The PDK used here is ASAP7 with modified .lib files: the timing, capacitance and power values were changed, while the .lef, .gds and wire RC files are unchanged. All results below are for the modified .lib, and differ from what the original PDK gives.

`config.mk`:
```
export PLATFORM = asap7
export DESIGN_NAME = regfile_sc
export DESIGN_NICKNAME = d
export VERILOG_FILES = /design/src/rtl/regfile_sc.sv
export SDC_FILE = /design/constraint.sdc
export NUM_CORES = 1
export LEC_CHECK = 0
export BC_NLDM_LIB_FILES = /design/modified/asap7sc7p5t_AO_RVT_FF_nldm_211120.lib /design/modified/asap7sc7p5t_INVBUF_RVT_FF_nldm_220122.lib /design/modified/asap7sc7p5t_OA_RVT_FF_nldm_211120.lib /design/modified/asap7sc7p5t_SIMPLE_RVT_FF_nldm_211120.lib /design/modified/asap7sc7p5t_SEQ_RVT_FF_nldm_220123.lib
export BUFFER_PORTS_ARGS = -buffer_cell BUFx2_ASAP7_75t_R
export CAP_MARGIN = 20
export CORE_MARGIN = 1
export CORE_UTILIZATION = 35
export CORNER = BC
export CTS_CLUSTER_SIZE = 8
export DETAILED_ROUTE_END_ITERATION = 10
export HOLD_SLACK_MARGIN = 2.0
export PLACE_DENSITY_LB_ADDON = 0.1
export SYNTH_ARGS = -nofsm -noshare
export SYNTH_HDL_FRONTEND = slang
export SYNTH_SLANG_ARGS = --single-unit
```
`constraint.sdc`:
```
# times in ps, capacitances in fF
create_clock -name clk -period 590 [get_ports clk]
set_input_delay 177 -clock clk [delete_from_list [all_inputs] [get_ports clk]]
set_output_delay 177 -clock clk [all_outputs]
set_load 1 [all_outputs]
```
`src/rtl/regfile_sc.sv`:
```
// regfile_sc: 32x32 register file, two combinational reads, one write, post-reset clear sequencer (optional bypass: REGFILE_BYPASS_EN).
module regfile_sc #(
  parameter int DATA_W = 32,
  parameter int ADDR_W = 5,
  parameter int NUM_REGS = 32
) (
  input  logic              clk,
  input  logic              rst,
  input  logic              we,
  input  logic [ADDR_W-1:0] waddr,
  input  logic [DATA_W-1:0] wdata,
  input  logic              re1,
  input  logic [ADDR_W-1:0] raddr1,
  output logic [DATA_W-1:0] rdata1,
  input  logic              re2,
  input  logic [ADDR_W-1:0] raddr2,
  output logic [DATA_W-1:0] rdata2,
  output logic              busy_o
);
  typedef enum logic {CLEAR, READY} state_t;
  state_t state, state_n;
  logic [ADDR_W-1:0] clr_ptr, clr_ptr_n;
  logic busy_n;
  logic [DATA_W-1:0] mem [NUM_REGS];
  logic last;
  logic byp1, byp2;
  assign last = clr_ptr == ADDR_W'(NUM_REGS - 1);
  always_comb begin
    state_n = state;
    clr_ptr_n = clr_ptr;
    busy_n = busy_o;
    if (state == CLEAR) begin
      clr_ptr_n = clr_ptr + ADDR_W'(1);
      state_n = last ? READY : CLEAR;
      busy_n = !last;
    end
  end
  always_ff @(posedge clk) begin
    if (rst) begin
      state <= CLEAR;
      clr_ptr <= ADDR_W'(1);
      busy_o <= 1'b1;
    end else begin
      state <= state_n;
      clr_ptr <= clr_ptr_n;
      busy_o <= busy_n;
    end
  end
  // r0 is never written by the sequencer nor the write port; reads of it are forced to zero
  always_ff @(posedge clk) begin
    if (!rst) begin
      if (state == CLEAR) mem[clr_ptr] <= '0;
      else if (we && waddr != '0) mem[waddr] <= wdata;
    end
  end
`ifdef REGFILE_BYPASS_EN
  assign byp1 = we && waddr == raddr1;
  assign byp2 = we && waddr == raddr2;
`else
  assign byp1 = 1'b0;
  assign byp2 = 1'b0;
`endif
  always_comb begin
    rdata1 = (rst || busy_o || !re1 || raddr1 == '0) ? '0 : byp1 ? wdata : mem[raddr1];
    rdata2 = (rst || busy_o || !re2 || raddr2 == '0) ? '0 : byp2 ? wdata : mem[raddr2];
  end
endmodule
```
`asap7_excerpts/config.mk`:
```
# Excerpt of asap7/config.mk
# The design's config.mk overrides what is set with ?=.
export DONT_USE_CELLS          = *x1p*_ASAP7* *xp*_ASAP7*
export DONT_USE_CELLS          += SDF* ICG*
export IO_PLACER_H             ?= M4
export IO_PLACER_V             ?= M5
export PLACE_DENSITY ?= 0.60
export MIN_ROUTING_LAYER       ?= M2
export MIN_CLK_ROUTING_LAYER   ?= M4
export MAX_ROUTING_LAYER       ?= M7
```
`asap7_excerpts/tech.lef`:
```
# Excerpt of asap7/lef/asap7_tech_1x_201209.lef
LAYER M2
  TYPE ROUTING ;
  DIRECTION HORIZONTAL ;
  WIDTH 0.018 ;
  PITCH 0.045 0.036 ;
END M2
LAYER M3
  TYPE ROUTING ;
  DIRECTION VERTICAL ;
  PITCH 0.036 ;
  WIDTH 0.018 ;
END M3
LAYER M4
  TYPE ROUTING ;
  DIRECTION HORIZONTAL ;
  PITCH 0.048 ;
  WIDTH 0.024 ;
END M4
LAYER M5
  TYPE ROUTING ;
  DIRECTION VERTICAL ;
  PITCH 0.048 ;
  WIDTH 0.024 ;
END M5
LAYER M6
  TYPE ROUTING ;
  DIRECTION HORIZONTAL ;
  PITCH 0.064 ;
  WIDTH 0.032 ;
END M6
LAYER M7
  TYPE ROUTING ;
  DIRECTION VERTICAL ;
  PITCH 0.064 ;
  WIDTH 0.032 ;
  TYPE ROUTING ;
  DIRECTION VERTICAL ;
END M7
# Excerpt of asap7/lef/asap7sc7p5t_28_R_1x_220121a.lef
SITE asap7sc7p5t
  CLASS CORE ;
  SIZE 0.054 BY 0.270 ;
END asap7sc7p5t
```
`asap7_excerpts/setRC.tcl`:
```
# Excerpt of asap7/setRC.tcl
# Resistance in kohm and capacitance in fF, per um of wire. Final timing uses extracted values instead.
set_layer_rc -layer M2 -resistance 4.62311E-02 -capacitance 1.84542E-01
set_layer_rc -layer M3 -resistance 3.63251E-02 -capacitance 1.53955E-01
set_layer_rc -layer M4 -resistance 2.03083E-02 -capacitance 1.89434E-01
set_layer_rc -layer M5 -resistance 1.93005E-02 -capacitance 1.71593E-01
set_layer_rc -layer M6 -resistance 1.18619E-02 -capacitance 1.76146E-01
set_layer_rc -layer M7 -resistance 1.25311E-02 -capacitance 1.47030E-01
set_wire_rc -signal -resistance 3.23151E-02 -capacitance 1.73323E-01
set_wire_rc -clock -resistance 5.13971E-02 -capacitance 1.44549E-01
```
`asap7_excerpts/modified/cells.lib`:
```
/* Modified .lib (not the original ASAP7 values) */
/* Excerpt of the modified library that the flow read. Cells: for some kinds of gate, the type with
   the most total area after synthesis of run 1. Some cells of the worst setup path after synthesis
   of run 1 are included. Some of that path's arcs have their delay table, with only the index
   points near the path's slews and loads. Where several tables fit an arc's edges, the slowest sets
   its delay; tables that set no delay on this path are left out. Further tables are examples, with
   their first few index points only. Units and nominal conditions, the same in each file, are given
   once. Other cells, attributes and tables are omitted. */
/* /design/modified/asap7sc7p5t_AO_RVT_FF_nldm_211120.lib (modified) */
library (asap7sc7p5t_AO_RVT_FF_nldm_211120) {
  delay_model : table_lookup;
  capacitive_load_unit (1,ff);
  leakage_power_unit : "1pW";
  time_unit : "1ps";
  voltage_unit : "1V";
  nom_voltage : 0.77;
  lu_table_template (delay_template_7x7_x1) {
    variable_1 : input_net_transition;
    variable_2 : total_output_net_capacitance;
  }
  cell (AO21x1_ASAP7_75t_R) {
    area : 0.08748;
    leakage_power () {
      value : 132.864;
    }
    pin (Y) {
      direction : output;
      function : "(A1 * A2) + (B)";
      max_capacitance : 46.08;
    }
    pin (A1) {
      direction : input;
      capacitance : 0.483606;
    }
    pin (A2) {
      direction : input;
      capacitance : 0.494655;
    }
    pin (B) {
      direction : input;
      capacitance : 0.494881;
    }
  }
  cell (AO32x1_ASAP7_75t_R) {
    area : 0.11664;
    pin (Y) {
      direction : output;
      function : "(A1 * A2 * A3) + (B1 * B2)";
      max_capacitance : 46.08;
      timing () {
        related_pin : "A3";
        timing_sense : positive_unate;
        timing_type : combinational;
        when : "(A1 * A2 * B1 * !B2)";
        cell_fall (delay_template_7x7_x1) {
          index_1 ("10, 20");
          index_2 ("0.72, 1.44");
          values ( \
            "36.0877, 39.9747", \
            "39.8708, 43.7589" \
          );
        }
      }
    }
    pin (A1) {
      direction : input;
      capacitance : 0.433628;
    }
    pin (A2) {
      direction : input;
      capacitance : 0.366395;
    }
    pin (A3) {
      direction : input;
      capacitance : 0.403609;
    }
    pin (B1) {
      direction : input;
      capacitance : 0.379009;
    }
    pin (B2) {
      direction : input;
      capacitance : 0.345609;
    }
  }
}
/* /design/modified/asap7sc7p5t_INVBUF_RVT_FF_nldm_220122.lib (modified) */
library (asap7sc7p5t_INVBUF_RVT_FF_nldm_211120) {
  lu_table_template (delay_template_7x7_x1) {
    variable_1 : input_net_transition;
    variable_2 : total_output_net_capacitance;
  }
  cell (BUFx2_ASAP7_75t_R) {
    area : 0.0729;
    leakage_power () {
      value : 110.463;
    }
    pin (Y) {
      direction : output;
      function : "A";
      max_capacitance : 92.16;
      timing () {
        related_pin : "A";
        timing_sense : positive_unate;
        timing_type : combinational;
        cell_rise (delay_template_7x7_x1) {
          index_1 ("20, 40");
          index_2 ("2.88, 5.76, 11.52");
          values ( \
            "21.3402, 25.8427, 34.376", \
            "25.5024, 30.0198, 38.6344" \
          );
        }
      }
    }
    pin (A) {
      direction : input;
      capacitance : 0.484715;
    }
  }
  cell (BUFx3_ASAP7_75t_R) {
    area : 0.08748;
    pin (Y) {
      direction : output;
      function : "A";
      max_capacitance : 92.16;
      timing () {
        related_pin : "A";
        timing_sense : positive_unate;
        timing_type : combinational;
        cell_rise (delay_template_7x7_x1) {
          index_1 ("5, 10, 20, 40, 80");
          index_2 ("1.44, 2.88, 5.76, 11.52");
          values ( \
            "12.759, 14.5978, 17.7854, 23.6315", \
            "14.4406, 16.2554, 19.4308, 25.2687", \
            "17.4081, 19.2445, 22.4338, 28.2244", \
            "21.3367, 23.2414, 26.4666, 32.3586", \
            "26.411, 28.4437, 31.7558, 37.6703" \
          );
        }
      }
    }
    pin (A) {
      direction : input;
      capacitance : 0.582551;
    }
  }
  cell (INVx1_ASAP7_75t_R) {
    area : 0.04374;
    leakage_power () {
      value : 48.9243;
    }
    pin (Y) {
      direction : output;
      function : "!A";
      max_capacitance : 46.08;
      timing () {
        related_pin : "A";
        timing_sense : negative_unate;
        timing_type : combinational;
        cell_rise (delay_template_7x7_x1) {
          index_1 ("5, 10, 20");
          index_2 ("0.72, 1.44");
          values ( \
            "8.39134, 11.582", \
            "10.7793, 14.299", \
            "14.1587, 18.834" \
          );
        }
      }
    }
    pin (A) {
      direction : input;
      capacitance : 0.50595;
    }
  }
}
/* /design/modified/asap7sc7p5t_OA_RVT_FF_nldm_211120.lib (modified) */
library (asap7sc7p5t_OA_RVT_FF_nldm_211120) {
  lu_table_template (delay_template_7x7_x1) {
    variable_1 : input_net_transition;
    variable_2 : total_output_net_capacitance;
  }
  power_lut_template (power_template_7x7_x1) {
    variable_1 : input_transition_time;
    variable_2 : total_output_net_capacitance;
  }
  cell (OA211x2_ASAP7_75t_R) {
    area : 0.11664;
    leakage_power () {
      value : 126.35;
    }
    pin (Y) {
      direction : output;
      function : "(A1 * B * C) + (A2 * B * C)";
      max_capacitance : 92.16;
      timing () {
        related_pin : "C";
        timing_sense : positive_unate;
        timing_type : combinational;
        when : "(A1 * A2 * B)";
        cell_fall (delay_template_7x7_x1) {
          index_1 ("5, 10");
          index_2 ("1.44, 2.88");
          values ( \
            "32.0296, 35.4568", \
            "33.8313, 37.2742" \
          );
        }
      }
      internal_power () {
        related_pin : "C";
        when : "(!A1 * A2 * B)";
        rise_power (power_template_7x7_x1) {
          index_1 ("5, 10, 20");
          index_2 ("1.44, 2.88, 5.76");
          values ( \
            "0.120936, 0.124097, 0.128963", \
            "0.119814, 0.122869, 0.127776", \
            "0.118422, 0.121002, 0.122508" \
          );
        }
      }
    }
    pin (A1) {
      direction : input;
      capacitance : 0.373405;
    }
    pin (A2) {
      direction : input;
      capacitance : 0.393589;
    }
    pin (B) {
      direction : input;
      capacitance : 0.301542;
    }
    pin (C) {
      direction : input;
      capacitance : 0.30861;
    }
  }
}
/* /design/modified/asap7sc7p5t_SIMPLE_RVT_FF_nldm_211120.lib (modified) */
library (asap7sc7p5t_SIMPLE_RVT_FF_nldm_250407) {
  lu_table_template (delay_template_7x7) {
    variable_1 : input_net_transition;
    variable_2 : total_output_net_capacitance;
  }
  power_lut_template (power_template_7x7) {
    variable_1 : input_transition_time;
    variable_2 : total_output_net_capacitance;
  }
  cell (AND3x1_ASAP7_75t_R) {
    area : 0.08748;
    cell_leakage_power : 98.0131;
    leakage_power () {
      value : 98.0131;
    }
    pin (Y) {
      direction : output;
      function : "(A * B * C)";
      max_capacitance : 46.08;
      timing () {
        related_pin : "A";
        timing_sense : positive_unate;
        timing_type : combinational;
        cell_rise (delay_template_7x7) {
          index_1 ("5, 10");
          index_2 ("0.72, 1.44, 2.88");
          values ( \
            "17.3172, 20.1316, 24.9375", \
            "18.6977, 21.4965, 26.295" \
          );
        }
      }
    }
    pin (A) {
      direction : input;
      capacitance : 0.614123;
    }
    pin (B) {
      direction : input;
      capacitance : 0.5757;
    }
    pin (C) {
      direction : input;
      capacitance : 0.606692;
    }
  }
  cell (NAND2x1_ASAP7_75t_R) {
    area : 0.08748;
    cell_leakage_power : 97.8506;
    leakage_power () {
      value : 97.8506;
    }
    pin (Y) {
      direction : output;
      function : "(!A) + (!B)";
      max_capacitance : 46.08;
      timing () {
        related_pin : "B";
        timing_sense : negative_unate;
        timing_type : combinational;
        cell_fall (delay_template_7x7) {
          index_1 ("20, 40");
          index_2 ("0.72, 1.44");
          values ( \
            "6.69856, 8.86322", \
            "8.02233, 10.9273" \
          );
        }
      }
      internal_power () {
        related_pin : "B";
        rise_power (power_template_7x7) {
          index_1 ("5, 10");
          index_2 ("0.72, 1.44");
          values ( \
            "0.132086, 0.144413", \
            "0.12047, 0.131165" \
          );
        }
      }
    }
    pin (A) {
      direction : input;
      capacitance : 0.873974;
    }
    pin (B) {
      direction : input;
      capacitance : 0.875246;
    }
  }
  cell (NOR2x1_ASAP7_75t_R) {
    area : 0.08748;
    cell_leakage_power : 91.2871;
    leakage_power () {
      value : 91.2871;
    }
    pin (Y) {
      direction : output;
      function : "(!A * !B)";
      max_capacitance : 46.08;
      timing () {
        related_pin : "A";
        timing_sense : negative_unate;
        timing_type : combinational;
        cell_rise (delay_template_7x7) {
          index_1 ("5, 10, 20");
          index_2 ("0.72, 1.44");
          values ( \
            "6.93307, 8.86336", \
            "8.1784, 10.1703", \
            "9.78279, 12.1577" \
          );
        }
      }
    }
    pin (A) {
      direction : input;
      capacitance : 0.729925;
    }
    pin (B) {
      direction : input;
      capacitance : 0.739807;
    }
  }
  cell (OR4x1_ASAP7_75t_R) {
    area : 0.10206;
    cell_leakage_power : 103.801;
    leakage_power () {
      value : 103.801;
    }
    pin (Y) {
      direction : output;
      function : "(A) + (B) + (C) + (D)";
      max_capacitance : 46.08;
    }
    pin (A) {
      direction : input;
      capacitance : 0.47299;
    }
    pin (B) {
      direction : input;
      capacitance : 0.441824;
    }
    pin (C) {
      direction : input;
      capacitance : 0.44088;
    }
    pin (D) {
      direction : input;
      capacitance : 0.453919;
    }
  }
  cell (OR5x1_ASAP7_75t_R) {
    area : 0.11664;
    pin (Y) {
      direction : output;
      function : "(A) + (B) + (C) + (D) + (E)";
      max_capacitance : 46.08;
      timing () {
        related_pin : "B";
        timing_sense : positive_unate;
        timing_type : combinational;
        cell_fall (delay_template_7x7) {
          index_1 ("5, 10, 20, 40");
          index_2 ("0.72, 1.44");
          values ( \
            "33.419, 37.2659", \
            "34.5762, 38.4123", \
            "37.0812, 40.9205", \
            "41.9853, 45.8773" \
          );
        }
      }
    }
    pin (A) {
      direction : input;
      capacitance : 0.408485;
    }
    pin (B) {
      direction : input;
      capacitance : 0.376184;
    }
    pin (C) {
      direction : input;
      capacitance : 0.374741;
    }
    pin (D) {
      direction : input;
      capacitance : 0.375034;
    }
    pin (E) {
      direction : input;
      capacitance : 0.404387;
    }
  }
  cell (XNOR2x2_ASAP7_75t_R) {
    area : 0.16038;
    cell_leakage_power : 251.615;
    leakage_power () {
      value : 251.615;
    }
    pin (Y) {
      direction : output;
      function : "(A * B) + (!A * !B)";
      max_capacitance : 92.16;
      timing () {
        related_pin : "A";
        timing_sense : non_unate;
        timing_type : combinational;
        cell_rise (delay_template_7x7) {
          index_1 ("5, 10, 20");
          index_2 ("1.44, 2.88, 5.76");
          values ( \
            "32.5544, 36.1142, 42.5054", \
            "34.3684, 37.9367, 44.3214", \
            "37.5433, 41.107, 47.5082" \
          );
        }
      }
    }
    pin (A) {
      direction : input;
      capacitance : 0.714278;
    }
    pin (B) {
      direction : input;
      capacitance : 0.669464;
    }
  }
}
/* /design/modified/asap7sc7p5t_SEQ_RVT_FF_nldm_220123.lib (modified) */
library (asap7sc7p5t_SEQ_RVT_FF_nldm_220123) {
  lu_table_template (delay_template_7x7) {
    variable_1 : input_net_transition;
    variable_2 : total_output_net_capacitance;
  }
  power_lut_template (passive_power_template_7x1) {
    variable_1 : input_transition_time;
  }
  cell (DFFHQNx1_ASAP7_75t_R) {
    area : 0.2916;
    leakage_power () {
      value : 220.019;
    }
    pin (QN) {
      direction : output;
      function : "IQN";
      max_capacitance : 46.08;
      timing () {
        related_pin : "CLK";
        timing_sense : non_unate;
        timing_type : rising_edge;
        cell_rise (delay_template_7x7) {
          index_1 ("5, 10");
          index_2 ("0.72, 1.44");
          values ( \
            "39.8308, 43.7617", \
            "41.6868, 45.5708" \
          );
        }
      }
    }
    pin (CLK) {
      direction : input;
      capacitance : 0.51679;
      internal_power () {
        when : "(!D * !QN)";
        fall_power (passive_power_template_7x1) {
          index_1 ("5, 10, 20");
          values ( \
            "0.423364, 0.419947, 0.416905" \
          );
        }
      }
    }
    pin (D) {
      direction : input;
      capacitance : 0.615136;
    }
    ff (IQN,IQNN) {
      clocked_on : "CLK";
      next_state : "!D";
    }
  }
}
```
(results with the modified .lib)
* Cells and area after synthesis of run 1, for the excerpt's cell types
** Cells by type
- DFFHQNx1 :: number 1031, area of all instances 300.640 um^2
- NAND2x1 :: number 1754, area of all instances 153.440 um^2
- OA211x2 :: number 995, area of all instances 116.057 um^2
- BUFx2 :: number 606, area of all instances 44.177 um^2
- AO21x1 :: number 276, area of all instances 24.144 um^2
- NOR2x1 :: number 268, area of all instances 23.445 um^2
- INVx1 :: number 527, area of all instances 23.051 um^2
- OR4x1 :: number 103, area of all instances 10.512 um^2
- OR5x1 :: number 77, area of all instances 8.981 um^2
- BUFx3 :: number 91, area of all instances 7.961 um^2
- AND3x1 :: number 73, area of all instances 6.386 um^2
- AO32x1 :: number 30, area of all instances 3.499 um^2
- XNOR2x2 :: number 1, area of all instances 0.160 um^2
- types not in the excerpt (21) :: number 1203, area of all instances 128.085 um^2
- all cells :: number 7035, area of all instances 850.539 um^2

* Slew, load and delay along the worst setup path after synthesis of run 1
Ideal clock, no wire load.
** Start of the path
- Path type :: input-to-output
- Input arrival :: 177.0 ps
** Arc by arc
- BUFx3 :: arc A -> Y, transitions rise -> rise, input transition 0.0 ps, fanout 8, load capacitance 4.24 fF, arc delay 14.5 ps
- BUFx3 :: arc A -> Y, transitions rise -> rise, input transition 12.8 ps, fanout 10, load capacitance 8.45 fF, arc delay 23.0 ps
- BUFx3 :: arc A -> Y, transitions rise -> rise, input transition 22.0 ps, fanout 10, load capacitance 7.67 fF, arc delay 24.8 ps
- BUFx2 :: arc A -> Y, transitions rise -> rise, input transition 20.5 ps, fanout 10, load capacitance 8.26 fF, arc delay 29.6 ps
- NAND2x1 :: arc B -> Y, transitions rise -> fall, input transition 30.2 ps, fanout 1, load capacitance 0.30 fF, arc delay 5.9 ps
- OA211x2 :: arc C -> Y, transitions fall -> fall, input transition 7.9 ps, fanout 1, load capacitance 0.38 fF, arc delay 30.5 ps
- OR5x1 :: arc B -> Y, transitions fall -> fall, input transition 10.1 ps, fanout 1, load capacitance 0.40 fF, arc delay 32.9 ps
- AO32x1 :: arc A3 -> Y, transitions fall -> fall, input transition 11.6 ps, fanout 1, load capacitance 0.48 fF, arc delay 35.4 ps
- BUFx2 :: arc A -> Y, transitions fall -> fall, input transition 12.0 ps, fanout 1, load capacitance 1.00 fF, arc delay 16.5 ps
** End of the path
- Data arrival time :: 390.1 ps
- Required time :: 413.0 ps
- Path slack :: 22.9 ps

(results with the modified .lib)
==> results by group, run 1 <==
Worst setup path
  – Critical Path Fanout Max: 59
  – Startpoint Class: primary input
  – Worst Path Arrival: ~440 ps
  – R2r setup slk: 179 ps
  – CP Capture Type: output port
  – Crit Reg-Reg Startpoint: state$_SDFF_PP0_
  – Worst r2r path cells: 7
  – R2r endpoint: mem[13][31]$_DFFE_PP_
  – CP required: 413 ps
  – Critical path class: primary input to output port

Timing
  – Final Max Slew Viols: 0
  – Final setup margin: -23.3 ps
  – Final Setup Violations: 39
  – RSZ-0062 raised after global routing: yes
  – Max-slew headroom: between 40% and 50%
  – Worst hold margin: 40.1 ps
  – Fin crit share: 104%
  – Clock Skew: 10.6 ps
  – Least-Margin Pin Slew: 183 ps
  – Fin. Hold Viols: 0
  – Total Negative Setup Slacks: -494 ps
  – Final min period: 613 ps
  – Fmax: around 1600 MHz

Route
  – M3 WL: about 14,000 um
  – 1st-iter DRT viols: 1,544
  – WL/cell: 4.08 um
  – TritonRoute pass-1 iters: 5
  – Vias: 69,900
  – Vias per cell: 9.16
  – Antenna-violating nets left: 0
  – Routed length on M2: 12,900 um
  – WL M4: approximately 3300 um
  – Remaining DRCs: 0
  – Total wire length: 31,100 um

Cells and area
  – Layout cell share with drive strength beyond 1: between 40% and 50%
  – Antenna diode count: 0
  – Finished Layout Cells: 7,634
  – Fillers: 11,700
  – Area grow syn2layout: 13.8%
  – Nets: 7,216

Synth
  – Largest family of logic cells by synthesized area: compound AO/OA/AOI/OAI gates
  – Adder-cell area share of the yosys netlist: 0%
  – Simple-gate share of the synthesized area: around a quarter
  – Post-synthesis async set-or-reset flop share: 0%
  – Ys flop type: DFFHQNx1
  – Post-synthesis xor/xnor area fraction: less than 1%
  – Synth unique cells: 34
  – Mapped Nets: a little over 7,000
  – Yosys reg bits: 1,031
  – Mapped cell area: 851 um^2
  – Yosys Warn Count: 1
  – Synth Area per Inst: 0.121 um^2
  – Compound-Gate Fraction of Synth Area: 29.3%
  – Register area share after synthesis: 35.3%
  – Cells after Synth: 7,035

GRT
  – Largest net degree at the start of global routing: 61
  – First-pass GRT wire length: a little over 40,000 um
  – Gr usage total: 13.5%
  – M4 Track Usage GR: slightly above 4%
  – GRT busiest layer: M2
  – M3 GRT Util: a little over a quarter
  – M2 GRT Util: 33.6%
  – Vias in the first global route: 56,100
  – Grt ovf: 0

Flow run
  – Max-Cap Viols: 0

Worst hold path
  – Hold Crit Endpoint: mem[0][9]$_DFFE_PP_
  – Hold_sp: mem[0][9]$_DFFE_PP_
  – Hold path depth: 1
  – Hold Path Class: flop to flop

Die
  – Die height: roughly 51 um
  – Core area: 2420 um^2
  – Ports: 117
  – Initial core utilization: 35.1%
  – Die Area: 2630 um^2
  – Die W: 51.3 um
  – Row cnt: 182

Clock network
  – CTS tree: built
  – H-tree lvl count: 4
  – Clk sinks: approximately 1,000
  – Num CTS Buffers: roughly 150
  – Clock transition at path regs: roughly 9.5 ps
  – CTS root buf: BUFx16f
  – Skew-Pair Late Insertion Delay: 97 ps
  – Maximum clock insertion buffer count: 3

Placed design
  – Dpl cells: around 7,400
  – Port bufs: 116
  – Dpl hpwl: around 20,000 um
  – GPL Wtd Cong: 0.597
  – Pre-CTS setup slack: -51.8 ps

Power and ir drop
  – VDD IR max: 3690 uV
  – Final Power: 0.00623 W
  – Pwr/cell area: 6440 nW/um^2
  – Leakage: 945 nW

Run status
  – Failing checks: negative setup slack
  – Run status: complete, but fails checks
[worst max-delay path by stage]
stage,to,cells past startpoint,slack (ps),start
after CTS,rdata1[5],10,-14,raddr1[2]
after global placement,rdata1[5],9,-52,raddr1[2]
after global routing,rdata1[1],10,-25,raddr1[1]
final,rdata2[20],8,-23,raddr2[0]
after detailed placement,rdata1[5],9,-52,raddr1[2]
after floorplan,rdata1[21],9,23,raddr1[1]
[worst max-delay path, cell delays in order]
cell	delay, ps
BUFx12f	15
BUFx3	19
BUFx6f	19
OA211x2	63
OA33x2	35
AND3x1	14
OR2x2	22
BUFx3	16
[stage by stage]
step	instance area, um^2	util [%]
6_report	968	40.0
5_1_grt	968	40.0
4_1_cts	954	39.4
3_5_place_dp	870	35.9
3_3_place_gp	870	35.9
2_1_floorplan	851	-
[metal layers]
layer  part of all wire, %  up-vias
M7                       0        -
M6                       0        0
M5                     2.0        2
M4                      11      483
M3                      46     4851
M2                      41    40300
M1                       -    24300
[cells in the mapped netlist (41+ instances only)]
library cell	n	area [um^2]
OR2x2	45	3.94
DFFHQNx1	1031	301
AO21x1	276	24.1
AND2x2	71	6.21
BUFx6f	41	5.98
BUFx3	91	7.96
NOR2x1	268	23.4
OR4x1	103	10.5
INVx1	527	23.1
AND3x1	73	6.39
OA211x2	995	116
BUFx2	606	44.2
OR5x1	77	8.98
OA21x2	858	87.6
NAND2x1	1754	153
OA33x2	78	11.4
[report_power, final]
part | total, W | switching, W | leakage [nW] | internal [W]
Sequential | 0.00213 | 0.000268 | 205 | 0.00186
Clock | 0.00299 | 0.00125 | 90.4 | 0.00174
Combinational | 0.00110 | 0.000587 | 650 | 0.000515
Total | 0.00623 | 0.00211 | 945 | 0.00412
[timing repair]
item | in CTS | in global routing
gates resized for setup | 214 | 142
cloned | 12 | 19
pin swaps | 45 | 112
hold buffers | 0 | 0
setup buffers | 25 | 49
setup endpoints to repair | 64 | 62
[cells by family (layout without fill, tap and decap cells)]
family / after synthesis / after routing
AO/OA/AOI/OAI: 2279 / 2279
XOR/XNOR: 1 / 1
buffers and inverters: 1289 / 1431
flip-flops: 1031 / 1031
AND/OR/NAND/NOR: 2435 / 2436
[registers in the layout, summed over array words and instances (netlist names)]
signal   count
busy_o       1
clr_ptr      5
mem       1024
state        1
[layout by cell type (no fill, tap or decap), types with 9 or more instances in the layout]
master / n
OR3x2: 22
AND2x4: 10
AO21x1: 271
AND2x2: 59
OR2x2: 45
BUFx3: 353
AND3x1: 66
BUFx4f: 31
OA211x2: 995
OR3x1: 13
NAND2x1: 1753
INVx1: 522
BUFx2: 67
OAI21x1: 9
OA21x2: 858
OR4x1: 99
OA33x2: 78
DFFHQNx1: 1031
AO32x1: 24
OR5x1: 77
BUFx24: 147
BUFx4: 10
NOR2x1: 266
AOI211x1: 17
BUFx12f: 90
BUFx6f: 185
[area by class of cell]
cell class / count / area, um^2 / area share, %
Clock buffer: 148 / 64.6 / 6.68
Sequential cell: 1031 / 301 / 31.1
Multi-Input combinational cell: 4716 / 468 / 48.4
Inverter: 529 / 23.7 / 2.45
Timing Repair Buffer: 740 / 91.8 / 9.49
Tap cell: 456 / 13.3 / 1.37
Clock inverter: 14 / 5.55 / 0.574
No activity file was read; power rests on OpenSTA's default activity.
==> inputs of run 2 (changes only) <==
--- a/config.mk
+++ b/config.mk
@@ -9,7 +9,7 @@
 export BUFFER_PORTS_ARGS = -buffer_cell BUFx2_ASAP7_75t_R
 export CAP_MARGIN = 20
 export CORE_MARGIN = 1
-export CORE_UTILIZATION = 35
+export CORE_UTILIZATION = 55
 export CORNER = BC
 export CTS_CLUSTER_SIZE = 8
 export DETAILED_ROUTE_END_ITERATION = 10
==> constraint.sdc (replaced) <==
# times in ps, capacitances in fF
create_clock -name clk -period 590 [get_ports clk]
set_input_delay 177 -clock clk [delete_from_list [all_inputs] [get_ports clk]]
set_output_delay 177 -clock clk [all_outputs]
set_load 2 [all_outputs]
(results with the modified .lib)
==> run 2 against run 1 <==
Compared with the run above: the run still ends with negative setup slack unresolved; register-to-register slack better by 7 ps; critical endpoint is now rdata1[28]; power is 11% lower; clock-buffer cell count up 2; global-route usage is 4.2 points higher; largest power group unchanged; largest cell class unchanged; hold slack improved by 0.059 ps.
==> results by group, run 2 (synthesis results as in run 1) <==
Worst hold path
  – Hold path depth: 1
  – Hold_sp: mem[0][16]$_DFFE_PP_
  – Hold Path Class: flop to flop
  – Hold Crit Endpoint: mem[0][16]$_DFFE_PP_

Worst setup path
  – Critical Path Fanout Max: 10
  – Worst path cell trace: BUFx12f > INVx11 > BUFx12f > BUFx12f > OA211x2 > OA33x2 > OA21x2 > AO32x2 > BUFx3
  – CP bufs+invs: 5
  – Worst Path Arrival: approximately 430 ps
  – Critical path class: primary input to output port
  – Slowest CP cell: AO32x2
  – CP required: 413 ps
  – R2r endpoint: mem[6][14]$_DFFE_PP_
  – Worst r2r path cells: 7
  – CP Capture Type: output port
  – R2r setup slk: between 150 and 200 ps
  – Startpoint Class: primary input
  – Most common cell on crit path: BUFx12f
  – Crit Reg-Reg Startpoint: state$_SDFF_PP0_
  – CP delay by family, top: compound AO/OA/AOI/OAI gates
  – Max incr delay on CP: between 50 and 60 ps

Cells and area
  – Nets: between 7,000 and 8,000
  – Final instance area: just over 900 um^2
  – FF+latch area: 301 um^2
  – Most frequent cells in the layout: NAND2x1 (1,753), DFFHQNx1 (1,031), OA211x2 (995)
  – Most common cell after layout, fill and taps aside: NAND2x1
  – Most flop-heavy register: mem
  – Largest regs: mem x1024, clr_ptr x5
  – Multi-input logic area: about 470 um^2
  – Fillers: 8,092
  – Max reg flops: roughly 1,000
  – Antenna diode count: 0
  – Area grow syn2layout: 9.30%
  – Layout cell share with drive strength beyond 1: 41.1%

GRT
  – Grt ovf: 0
  – Vias in the first global route: 56,000
  – First-pass GRT wire length: 36,300 um
  – Gr usage total: 17.7%
  – Largest net degree at the start of global routing: 64

Power and ir drop
  – Clk pwr share: a little over two fifths
  – Leakage: slightly below 900 nW
  – Int Power: 0.00355 W
  – Final Power: roughly 0.0055 W
  – Sequential power share: 38.6%
  – P_sw: around 0.0020 W
  – Sw Share: 35.9%
  – VDD IR max: between 3000 and 4000 uV
  – Pwr/cell area: approximately 6000 nW/um^2
  – Logic pwr share: between 10% and 20%

Route
  – Remaining DRCs: 0
  – Vias: 68,300
  – Antenna-violating nets left: 0
  – WL/cell: 3.55 um
  – 1st-iter DRT viols: 1,935
  – Total wire length: 26,400 um
  – TritonRoute pass-1 iters: 5
  – Vias per cell: 9.18

Die
  – Core area: approximately 1500 um^2
  – Die W: 41.3 um
  – Die Area: 1710 um^2
  – Ports: about 120
  – Initial core utilization: a little under three fifths
  – Row cnt: around 150
  – Die height: 41.3 um

Timing
  – Worst hold margin: 40.2 ps
  – RSZ-0062 raised after global routing: yes
  – Total Negative Setup Slacks: -178 ps
  – Fmax: about 1700 MHz
  – Clock Skew: 9.29 ps
  – Least-Margin Pin Slew: ~200 ps
  – Final Max Slew Viols: 0
  – Final Setup Violations: 36
  – Max-slew headroom: 37.0%
  – Fin crit share: 102%
  – Fin. Hold Viols: 0
  – Final setup margin: -13.3 ps
  – Final min period: 603 ps

Run status
  – Failing checks: negative setup slack
  – Run status: complete, but fails checks

Placed design
  – Pre-CTS setup slack: -26.7 ps
  – GPL Wtd Cong: 0.618
  – Port bufs: 116
  – Dpl hpwl: 17,300 um
  – Placed cell area: 863 um^2

Clock network
  – Num CTS Buffers: 146
  – Maximum clock insertion buffer count: 3
  – CTS tree: built
  – CTS root buf: BUFx8
  – H-tree lvl count: 4
  – Clk sinks: 1,031
  – Clock transition at path regs: 8 ps
  – Skew-Pair Late Insertion Delay: just under 100 ps
  – Count of hold-fix buffers inserted at cts: 0

Flow run
  – Max-Cap Viols: 0
## run 2: cell types whose count changed in the layout (fill, tap and decap cells not counted), sizes merged
cell / delta
AND2: -1
CKINVDC: -8
BUF: -89
## run 2: repair_timing
| item | 4_1_cts | 5_1_grt |
|---|---|---|
| resized for setup | 123 | 119 |
| pin swaps | 22 | 69 |
| gates cloned | 8 | 15 |
| setup buffers | 18 | 20 |
| endpoints found under the setup margin | 64 | 62 |
## run 2: metal layers
layer	global-route usage [%]	wire, um
M2	41.8	9120
M3	35.8	12500
M4	5.63	4150
M5	2.92	643
M6	0	13
M7	0	0
## run 2: worst max-delay path by stage
stage / from / endpoint / slack, ps / depth (start not counted)
CTS: raddr2[0] / rdata2[18] / -1 / 9
floorplan: raddr1[1] / rdata1[21] / 21 / 9
global route: raddr1[1] / rdata1[30] / -8 / 10
global placement: raddr1[2] / rdata1[28] / -25 / 9
detailed placement: raddr1[2] / rdata1[28] / -27 / 9
finish: raddr1[1] / rdata1[28] / -13 / 9
## run 2: area by class of cell
class,count,share of cell area [%]
repair buffers,649,8.32
flip-flops and latches,1031,32.3
multi-input cells,4715,50.3
well taps,363,1.14
clock inverters,6,0.187
clock buffers,150,5.16
inverters,529,2.55
## run 2: stage by stage
| stage | util [%] | cells |
|---|---|---|
| 3_5_place_dp | 56.1 | 7228 |
| 2_1_floorplan | - | 7035 |
| 5_1_grt | 60.5 | 7443 |
| 3_3_place_gp | 56.1 | 7228 |
| 4_1_cts | 59.9 | 7410 |
| 6_report | 60.5 | 7443 |
## run 2: power groups by stage
stage          clock (W)  combinational [W]  sequential [W]
2_1_floorplan          0           0.000836         0.00214
3_3_place_gp           0            0.00100         0.00217
3_5_place_dp           0            0.00101         0.00217
4_1_cts          0.00233            0.00104         0.00214
5_1_grt          0.00243            0.00112         0.00215
6_report         0.00233            0.00107         0.00214
==> inputs of run 3 (changes only) <==
--- a/config.mk
+++ b/config.mk
@@ -13,8 +13,8 @@
 export CORNER = BC
 export CTS_CLUSTER_SIZE = 8
 export DETAILED_ROUTE_END_ITERATION = 10
-export HOLD_SLACK_MARGIN = 2.0
 export PLACE_DENSITY_LB_ADDON = 0.1
+export REMOVE_ABC_BUFFERS = 1
 export SYNTH_ARGS = -nofsm -noshare
 export SYNTH_HDL_FRONTEND = slang
 export SYNTH_SLANG_ARGS = --single-unit
(results with the modified .lib)
==> run 3 against run 2 <==
Compared with the run above: setup slack worse by 17 ps; routed wire length down 4.5%; the flow still finishes with violations (negative setup slack); clock power about the same; core utilization about the same; largest cell class unchanged; register-to-register slack worse by 20 ps; clock-buffer cell count up 3; via count down 0.85%; die area unchanged; flip-flop and latch count unchanged.
==> results by group, run 3 (synthesis results as in run 1) <==
Run status
  – Run status: complete, but fails checks
  – Failing checks: negative setup slack

Power and ir drop
  – P_sw: 0.00198 W
  – Leakage: roughly 900 nW
  – VDD IR max: between 3000 and 4000 uV
  – Sw Share: 35.7%
  – Int Power: 0.00357 W
  – Final Power: between 0.005 and 0.006 W
  – Sequential power share: 38.5%
  – Pwr/cell area: 5970 nW/um^2
  – Clk pwr share: a little over two fifths
  – Logic pwr share: about a fifth

Die
  – Initial core utilization: between 50% and 60%
  – Ports: 117
  – Die height: 41.3 um
  – Core area: 1540 um^2
  – Die W: 41.3 um
  – Die Area: about 1700 um^2
  – Row cnt: 145

Cells and area
  – Max reg flops: 1,024
  – Most frequent cells in the layout: NAND2x1 (1,753), DFFHQNx1 (1,031), OA211x2 (995)
  – Layout cell share with drive strength beyond 1: 41.0%
  – Multi-input logic area: 468 um^2
  – Fillers: roughly 8,100
  – Most flop-heavy register: mem
  – Antenna diode count: 0
  – Area grow syn2layout: 9.35%
  – Most common cell after layout, fill and taps aside: NAND2x1
  – Core Util, Final: 60.5%
  – Nets: 7,122
  – FF+latch area: approximately 300 um^2
  – Largest regs: mem x1024, clr_ptr x5

Worst setup path
  – Worst path cell trace: BUFx12f > BUFx3 > BUFx12f > OA211x2 > OR3x1 > AND3x1 > AO21x1 > AO21x1 > BUFx3
  – CP Capture Type: output port
  – Critical path class: primary input to output port
  – CP required: 413 ps
  – Slowest CP cell: OA211x2
  – Critical Path Fanout Max: 29
  – Worst r2r path cells: 7
  – CP delay by family, top: compound AO/OA/AOI/OAI gates
  – R2r endpoint: mem[13][16]$_DFFE_PP_
  – Startpoint Class: primary input
  – Worst Path Arrival: 443 ps
  – CP bufs+invs: 4
  – Max incr delay on CP: around 64 ps
  – Crit Reg-Reg Startpoint: state$_SDFF_PP0_
  – R2r setup slk: 166 ps
  – Crit path from: raddr2[1]

Timing
  – RSZ-0062 raised after global routing: yes
  – Least-Margin Pin Slew: 186 ps
  – Max-slew headroom: between 40 and 50%
  – Final setup margin: -30.2 ps
  – Fin crit share: 105%
  – Final min period: 620 ps
  – Clock Skew: roughly 12 ps
  – Final Setup Violations: 58
  – Worst hold margin: 40.2 ps
  – Final Max Slew Viols: 0
  – Fmax: 1610 MHz
  – Fin. Hold Viols: 0
  – Total Negative Setup Slacks: -547 ps

Route
  – Total wire length: 25,200 um
  – Vias per cell: around 9.1
  – 1st-iter DRT viols: ~1,900
  – TritonRoute pass-1 iters: 5
  – WL/cell: 3.39 um
  – Remaining DRCs: 0
  – Antenna-violating nets left: 0
  – Vias: slightly below 70,000

Clock network
  – Clock transition at path regs: 8 ps
  – Skew-Pair Late Insertion Delay: between 90 and 100 ps
  – CTS tree: built
  – Clk sinks: 1,031
  – Count of hold-fix buffers inserted at cts: 0
  – CTS root buf: BUFx8
  – Maximum clock insertion buffer count: 3
  – Num CTS Buffers: around 150
  – H-tree lvl count: 4

Worst hold path
  – Hold Crit Endpoint: mem[0][23]$_DFFE_PP_
  – Hold_sp: mem[0][23]$_DFFE_PP_
  – Hold path depth: 1
  – Hold Path Class: flop to flop

Placed design
  – GPL Wtd Cong: 0.611
  – Port bufs: ~120
  – Dpl hpwl: 16,100 um

Flow run
  – Max-Cap Viols: 0

GRT
  – Vias in the first global route: approximately 56,000
  – Gr usage total: 16.9%
  – Grt ovf: 0
  – First-pass GRT wire length: around 35,000 um
  – Largest net degree at the start of global routing: 63
## run 3: cell count changes in the layout (fill, tap and decap cells not counted), sizes merged
cell	before	now
CKINVDC	5	4
AND2	71	72
## run 3: metal layers
layer,vias up,wire length [um],global-route usage [%]
M1,24100,-,-
M2,37600,8750,39.7
M3,5514,12100,34.3
M4,546,3820,5.48
M5,10,539,2.73
M6,0,13,0
M7,-,0,0
## run 3: through the flow
stage	cells	cell area [um^2]	worst slack (ps)
3_5_place_dp	7184	858	-27.9
4_1_cts	7390	920	-6.45
6_report	7443	930	-30.2
2_1_floorplan	6275	790	-134
5_1_grt	7443	930	-23.2
3_3_place_gp	7184	858	-23.7
## run 3: worst max path at each step
stage | end | cells after the start | slack [ps]
detailed placement | rdata2[6] | 9 | -28
floorplan | rdata1[29] | 6 | -134
global placement | rdata1[30] | 9 | -24
CTS | rdata1[22] | 11 | -6
finish | rdata2[15] | 9 | -30
global route | rdata2[15] | 9 | -23
## run 3: power by group through the flow
stage / clock [W] / combinational (W) / sequential, W
final: 0.00235 / 0.00107 / 0.00214
after global routing: 0.00245 / 0.00112 / 0.00215
after CTS: 0.00235 / 0.00103 / 0.00213
after detailed placement: 0 / 0.00100 / 0.00217
after global placement: 0 / 0.000992 / 0.00217
after floorplan: 0 / 0.000737 / 0.00214
## run 3: layout make-up
cell class              instances  share of cell area [%]
multi-input cells            4716                    50.3
flip-flops and latches       1031                    32.3
repair buffers                646                    8.32
clock buffers                 153                    5.26
inverters                     529                    2.54
well taps                     363                    1.14
clock inverters                 5                   0.143
## run 3: worst register-to-register path, stage delays in order, from the launching register on
cell	delay (ps)
DFFHQNx1	76
INVx1	43
OR3x1	45
AO221x1	55
OR3x2	87
BUFx6f	58
NAND2x1	18
OA21x2	19
## run 3: timing repair
item / in CTS / in global routing
endpoints found under the hold margin: 0 / 0
gates resized for setup: 164 / 102
setup buffers: 32 / 41
endpoints found under the setup margin: 60 / 63
pin swaps: 66 / 57
gates cloned: 18 / 14
